### src/rtl/mem_access_unit.sv
// Load/store initiator between the execute stage and a word-indexed, registered-read ram.
// Define MEM_ACCESS_MISALIGN_TRAP_EN to fault misaligned H/HU/SH/W/SW instead of aligning them down.
module mem_access_unit #(
   parameter logic [2:0] REGION_TAG = 3'b000,
   parameter int         WORD_SHIFT = 2
) (
   input  logic        clk,
   input  logic        reset,
   input  logic        req_valid,
   output logic        req_ready,
   input  logic        req_write,
   input  logic [2:0]  req_funct3,
   input  logic [31:0] req_addr,
   input  logic [31:0] req_wdata,
   output logic        resp_valid,
   output logic [31:0] resp_rdata,
   output logic        resp_fault,
   output logic [31:0] mem_address,
   output logic [31:0] mem_data_in,
   output logic        mem_write_enable,
   input  logic [31:0] mem_data_out
);

   typedef enum logic [2:0] {IDLE, RD, CAP, WR, RESP} state_t;

   state_t      state, state_next;
   logic [31:0] addr_r, data_r;
   logic [2:0]  funct3_r;
   logic        write_r, fault_r;
   logic        accept, fault_req;
   logic [31:0] merged, load_ext;
   logic [7:0]  byte_v;
   logic [15:0] half_v;

   assign accept = req_valid && req_ready;

   always_comb begin
      fault_req = 1'b0;
      if (req_addr[31:29] != REGION_TAG) fault_req = 1'b1;
      case (req_funct3)
         3'b011, 3'b110, 3'b111: fault_req = 1'b1;
         3'b100, 3'b101:         if (req_write) fault_req = 1'b1;
         default:                ;
      endcase
`ifdef MEM_ACCESS_MISALIGN_TRAP_EN
      if (req_funct3[1:0] == 2'b01 && req_addr[0])          fault_req = 1'b1;
      if (req_funct3[1:0] == 2'b10 && req_addr[1:0] != 2'b00) fault_req = 1'b1;
`endif
   end

   // Lane selection from the registered address; the word index already discards addr[1:0].
   always_comb begin
      byte_v = mem_data_out[{addr_r[1:0], 3'b000} +: 8];
      half_v = mem_data_out[{addr_r[1], 4'b0000} +: 16];
      merged = mem_data_out;
      if (funct3_r[1:0] == 2'b00) merged[{addr_r[1:0], 3'b000} +: 8] = data_r[7:0];
      else                        merged[{addr_r[1], 4'b0000} +: 16] = data_r[15:0];
      case (funct3_r)
         3'b000:  load_ext = {{24{byte_v[7]}}, byte_v};
         3'b001:  load_ext = {{16{half_v[15]}}, half_v};
         3'b100:  load_ext = {24'h0, byte_v};
         3'b101:  load_ext = {16'h0, half_v};
         default: load_ext = mem_data_out;
      endcase
   end

   // NOTE: sequential state uses non-blocking assignments so every register samples pre-edge values.
   always_ff @(posedge clk or negedge reset) begin
      if (!reset) begin
         state    <= IDLE;
         addr_r   <= '0;
         data_r   <= '0;
         funct3_r <= '0;
         write_r  <= 1'b0;
         fault_r  <= 1'b0;
      end else begin
         state <= state_next;
         if (accept) begin
            addr_r   <= req_addr;
            data_r   <= req_wdata;
            funct3_r <= req_funct3;
            write_r  <= req_write;
            fault_r  <= fault_req;
         end else if (state == CAP) begin
            data_r <= write_r ? merged : load_ext;
         end
      end
   end

   // NOTE: every output and next-state value gets a default first so no latch is inferred.
   always_comb begin
      state_next       = state;
      req_ready        = 1'b0;
      resp_valid       = 1'b0;
      resp_fault       = 1'b0;
      resp_rdata       = '0;
      mem_address      = '0;
      mem_data_in      = '0;
      mem_write_enable = 1'b0;
      case (state)
         IDLE: begin
            req_ready = 1'b1;
            if (accept) begin
               if (fault_req)                             state_next = RESP;
               else if (req_write && req_funct3 == 3'b010) state_next = WR;
               else                                       state_next = RD;
            end
         end
         RD: begin
            mem_address = addr_r >> WORD_SHIFT;
            state_next  = CAP;
         end
         CAP: begin
            mem_address = addr_r >> WORD_SHIFT;
            state_next  = write_r ? WR : RESP;
         end
         WR: begin
            mem_address      = addr_r >> WORD_SHIFT;
            mem_data_in      = data_r;
            mem_write_enable = 1'b1;
            state_next       = RESP;
         end
         RESP: begin
            resp_valid = 1'b1;
            resp_fault = fault_r;
            if (!fault_r && !write_r) resp_rdata = data_r;
            state_next = IDLE;
         end
         default: state_next = IDLE;
      endcase
   end

endmodule

### config.mk
export PLATFORM = asap7
export DESIGN_NAME = mem_access_unit
export DESIGN_NICKNAME = d
export VERILOG_FILES = /design/src/rtl/mem_access_unit.sv
export SDC_FILE = /design/constraint.sdc
export NUM_CORES = 1
export LEC_CHECK = 0
export ABC_AREA = 0
export ABC_CLOCK_PERIOD_IN_PS = 590
export BUFFER_PORTS_ARGS = -buffer_cell BUFx2_ASAP7_75t_R
export CAP_MARGIN = 40
export CORE_ASPECT_RATIO = 1.25
export CORE_MARGIN = 1
export CORE_UTILIZATION = 45
export CORNER = WC
export DETAILED_ROUTE_END_ITERATION = 12
export MAX_ROUTING_LAYER = M5
export PLACE_DENSITY = 0.79
export SLEW_MARGIN = 20
export SYNTH_ARGS = -nofsm -noshare
export SYNTH_HDL_FRONTEND = slang
export SYNTH_SLANG_ARGS = --single-unit
### constraint.sdc
# times in ps, capacitances in fF
create_clock -name clk -period 590 [get_ports clk]
set_input_delay 177 -clock clk [delete_from_list [all_inputs] [get_ports clk]]
set_output_delay 177 -clock clk [all_outputs]
set_load 5 [all_outputs]
* Word level (Yosys, flattened, before mapping)
Index checks and enable logic that the tools add are counted.
** Storage, ports and cells
- Register bits :: 72
- Bits of input ports :: 103
- Output and inout port bits :: 100
- Word-level logic and storage cells :: 64
** Operators by class
- Add/sub/neg operators :: 2
- Equality and inequality tests :: 14
- Shift operators :: 6
- Mux-type cells :: 23
- Reduce and logical (&&, ||, !) cells :: 13
** Operators by type and width (number)
- $mux W32 :: 7
- $pmux W32 S4 :: 1
- $bwmux W32 :: 2
- $shift A16 B7 Y32 const A :: 1
- $shift A8 B7 Y32 const A :: 1
- $shiftx A16 B7 Y32 :: 1
- $shiftx A32 B6 Y16 :: 1
- $shiftx A32 B6 Y8 :: 1
- $shiftx A8 B7 Y32 :: 1
- $mux W30 :: 1
- $eq A3 B3 Y1 const B :: 7
- $neg A5 Y7 :: 2
- $eq A3 B2 Y1 const B :: 4
- $pmux W3 S4 :: 1
- $mux W3 :: 3
- $eq A3 B1 Y1 const B :: 2
- $logic_not A3 Y1 :: 2
- $mux W1 :: 6
- $reduce_or A3 Y1 :: 2
- $logic_and A1 B1 Y1 :: 3
- $reduce_bool A3 Y1 :: 1
- $logic_not A1 Y1 :: 2
- $logic_not A2 Y1 :: 1
- $mux W2 :: 1
- 4 further kinds :: 4

* Logic depth before layout (Yosys ltp)
- Word-level depth :: 7
- Mapped depth :: 9
- Mapped depth without buffers :: 5

* Worst setup path after synthesis
OpenSTA, ideal clock, no wires.
- Kind :: flip-flop to output port
- From :: reg state[0]
- To :: out resp_rdata[10]
- Arrival :: 353.6 ps
- Data required time :: 413.0 ps
- Path slack :: 59.4 ps
- Cell stages (with the launch flop) :: 7
- Path buffers :: 3
- Cells stage by stage :: DFFASRHQNx1 BUFx4f NAND2x1 OR4x1 BUFx2 BUFx2 NOR2x1
** On the way
- Word-level cells in the longest chain between the ends :: 2
** RTL lines
- from (decl) :: RTL line 26 : state_t state, state_next;
- from (signal assigned) :: RTL line 77 : state <= state_next;
- $eq A3 B3 Y1 :: RTL line 100 : case (state)
- $mux W32 :: RTL line 100
- to (decl) :: RTL line 16 : output logic [31:0] resp_rdata,
Every way passes these cells.

* Worst setup path in the final report
- From :: reg state[0]
- To :: out resp_rdata[9]
The elaborated chain is that of the path after synthesis.

==> metrics.txt <==
largest net degree at the start of global routing=62; fin cells=1058; internal reg-to-reg setup slack=65 ps; sequential area share after synthesis=32.1%; most common cell after layout, fill and taps aside=BUFx2; CP required=roughly 410 ps; All-Layer GR Usage=roughly 15%; Avg Inst Size Synth=around 0.12 sq um; reg2reg end=data_r[4]; reg2reg path depth=9; M3 routed WL=1.22 mm; CP startpoint kind=flip-flop; final setup fails=92; # DRC=0; io pins=approximately 200; M4 wire length=roughly 260 microns; outcome=finished with violations; Hold Crit Class=input port to asynchronous set/reset pin; CP max stage delay=100 ps; clk buf depth=2; FMAX=roughly 1600 MHz; Die Y=roughly 17 microns; Final Power=0.853 mW; die area=roughly 250 sq um; Mapped Area=~85 sq um; violated checks=setup timing; post-route cell area=110 sq um; Top Layer Used=M5; FILL cells=between 1000 and 1500; die width=between 10 and 15 microns; ys flop type=DFFASRHQNx1; row count=between 50 and 60; Cells after Synth=between 600 and 700; Slew HR=approximately a third; leading area contributor after synthesis=DFFASRHQNx1; Core ar.=between 150 and 200 sq um; slew of the pin with the lowest slew margin=208 ps; Synth Warn #=1; Hold Fails Final Rpt=0; vias in the first global route=just under 7000; CTS tree=built; Antenna Nets Post-Route=0; Routed WL per cell=about 2.3 microns; final WL=between 2 and 2.5 mm; DP HPWL=~1.8 mm; dpl cell area=between 100 and 150 sq um; Lkg Pwr=1300 nW; first-pass GRT wire length=around 3.7 mm; PD cells=just under 8000 mW/mm^2; M2 Wirelength=820 microns; clk slew on worst S/H paths=~45 ps; RSZ-0062 raised after global routing=true; worst clock skew=approximately 8.0 ps; Final period util=105%; placed insts=1029; FFs w/ async S/R, synth=between 90% and 100%; Slew Viols, Final=0; worst setup path start=state[0]; Port-buffer cells=200; initial DRC count=292; Critical Path AT=roughly 440 ps; H-tree depth=3; Congestion Overflow GR=0; Root Buffer=BUFx4; RR Startpoint=state[2]; critical path type=flip-flop to primary output; top post-synthesis cells by area=DFFASRHQNx1 (32%), NOR2x1 (16%), AO21x1 (9.9%), AO221x1 (5.7%), OA21x2 (4.9%); CP endpoint kind=primary output; Sum Neg Setup Slack=-983 ps; worst-path maximum fanout=14; Pre-antenna DRT Iters=4; CP cell instances=NAND2x1, OR4x2, BUFx6f, NOR2x1, BUFx2; Final Core Density=about three fifths; initial core utilization=a little under half; Sink Count=72; #FFs+latches synth=a little over 70; Synth cell types=39; CTS buffer count=9; diode count=0; vias per inst=7.31; Max Cap Viol=0; vias post-DR=roughly 7700; share of the synthesized area in the top cell type=about a third; ratio of cells with drive above 1 in the final layout=between 40 and 50%; Worst-Skew Late Latency=about 97 ps; area grow syn2layout=29.0%; placer congestion estimate=between 0.6 and 0.7; Final min period=a little over 600 ps; most frequent cells in the layout=BUFx2 (177), NOR2x1 (144), AO21x1 (96), DFFASRHQNx1 (72), TIEHIx1 (72); Layout Nets=between 1000 and 1500; Worst path slowest cell=DFFASRHQNx1; Peak VDD IR=~2.9 mV; Final WS setup=-31.5 ps
[routing by layer]
layer,track usage [%],vias up
M1,-,2859
M2,25.7,4094
M3,24.0,633
M4,2.34,144
M5,5.18,0
M6,-,0
M7,-,-
[cells by family (layout without fill, tap and decap cells)]
group	count (synthesis)	in the layout	synth area share (%)
and+or+nand+nor	275	275	29.1
AOI/OAI and AO/OA	236	236	30.9
DFF	72	72	32.1
other	2	74	0.103
buffers and inverters	96	289	7.85
[report_power, final]
group          internal (mW)  switching (mW)
combinational          0.245           0.264
sequential             0.188          0.0729
clock                 0.0296          0.0520
[worst max path at each step]
stage                           to  cells past startpoint
global placement        data_r[28]                      8
CTS                  resp_rdata[9]                      5
detailed placement      data_r[27]                      8
floorplan           resp_rdata[10]                      6
global route         resp_rdata[9]                      5
finish               resp_rdata[9]                      5
[cell usage after synthesis (2+ instances only)]
master,count
AO221x1,33
OA31x2,2
AND4x1,16
OAI21x1,6
NOR2x1,153
OA22x2,5
AOI21x1,2
AO22x1,8
AND3x1,17
AO33x2,2
OR2x2,8
AND2x2,32
OR3x1,16
INVx1,28
AOI22x1,2
BUFx3,11
AO211x2,2
NAND2x1,19
OA211x2,25
OR4x1,9
BUFx2,51
BUFx6f,4
DFFASRHQNx1,72
AO32x1,8
OA21x2,41
AO21x1,96
[sequential cells by signal, summed over array words and instances, names as in the netlist]
| register | cells |
|---|---|
| state | 3 |
| addr_r | 32 |
| write_r | 1 |
| data_r | 32 |
| funct3_r | 3 |
| fault_r | 1 |
[final cells by class]
class | instances | area, sq um | area share, %
Clock buffer | 9 | 0.919 | 0.839
Sequential cell | 72 | 27.3 | 24.9
Clock inverter | 7 | 1.50 | 1.37
Tap cell | 112 | 3.27 | 2.98
Timing Repair Buffer | 244 | 20.5 | 18.7
Multi-Input combinational cell | 511 | 51.5 | 47.0
Tie cell | 74 | 3.24 | 2.96
Inverter | 29 | 1.33 | 1.21
[worst max-delay path: cells and delay by family, from the launching register on]
family | cells | cell delay (ps)
buf+inv | 2 | 102
simple gates | 3 | 140
flops | 1 | 100
[timing repair]
item                                    in CTS  in global routing
endpoints found under the setup margin      91                 97
setup buffers                                6                  1
pin swaps                                    2                  1
resized for setup                           62                 53
gates cloned                                 6                  0
hold buffers                                 0                  0
[through the flow]
step | worst slack, ps | hold slack [ps]
after detailed placement | 51.1 | 117
after floorplan | 59.4 | 112
after global routing | -39.6 | 95.0
final | -31.5 | 97.2
after global placement | 59.5 | 116
after CTS | -19.8 | 95.7
(Power assumes the default switching activity.)
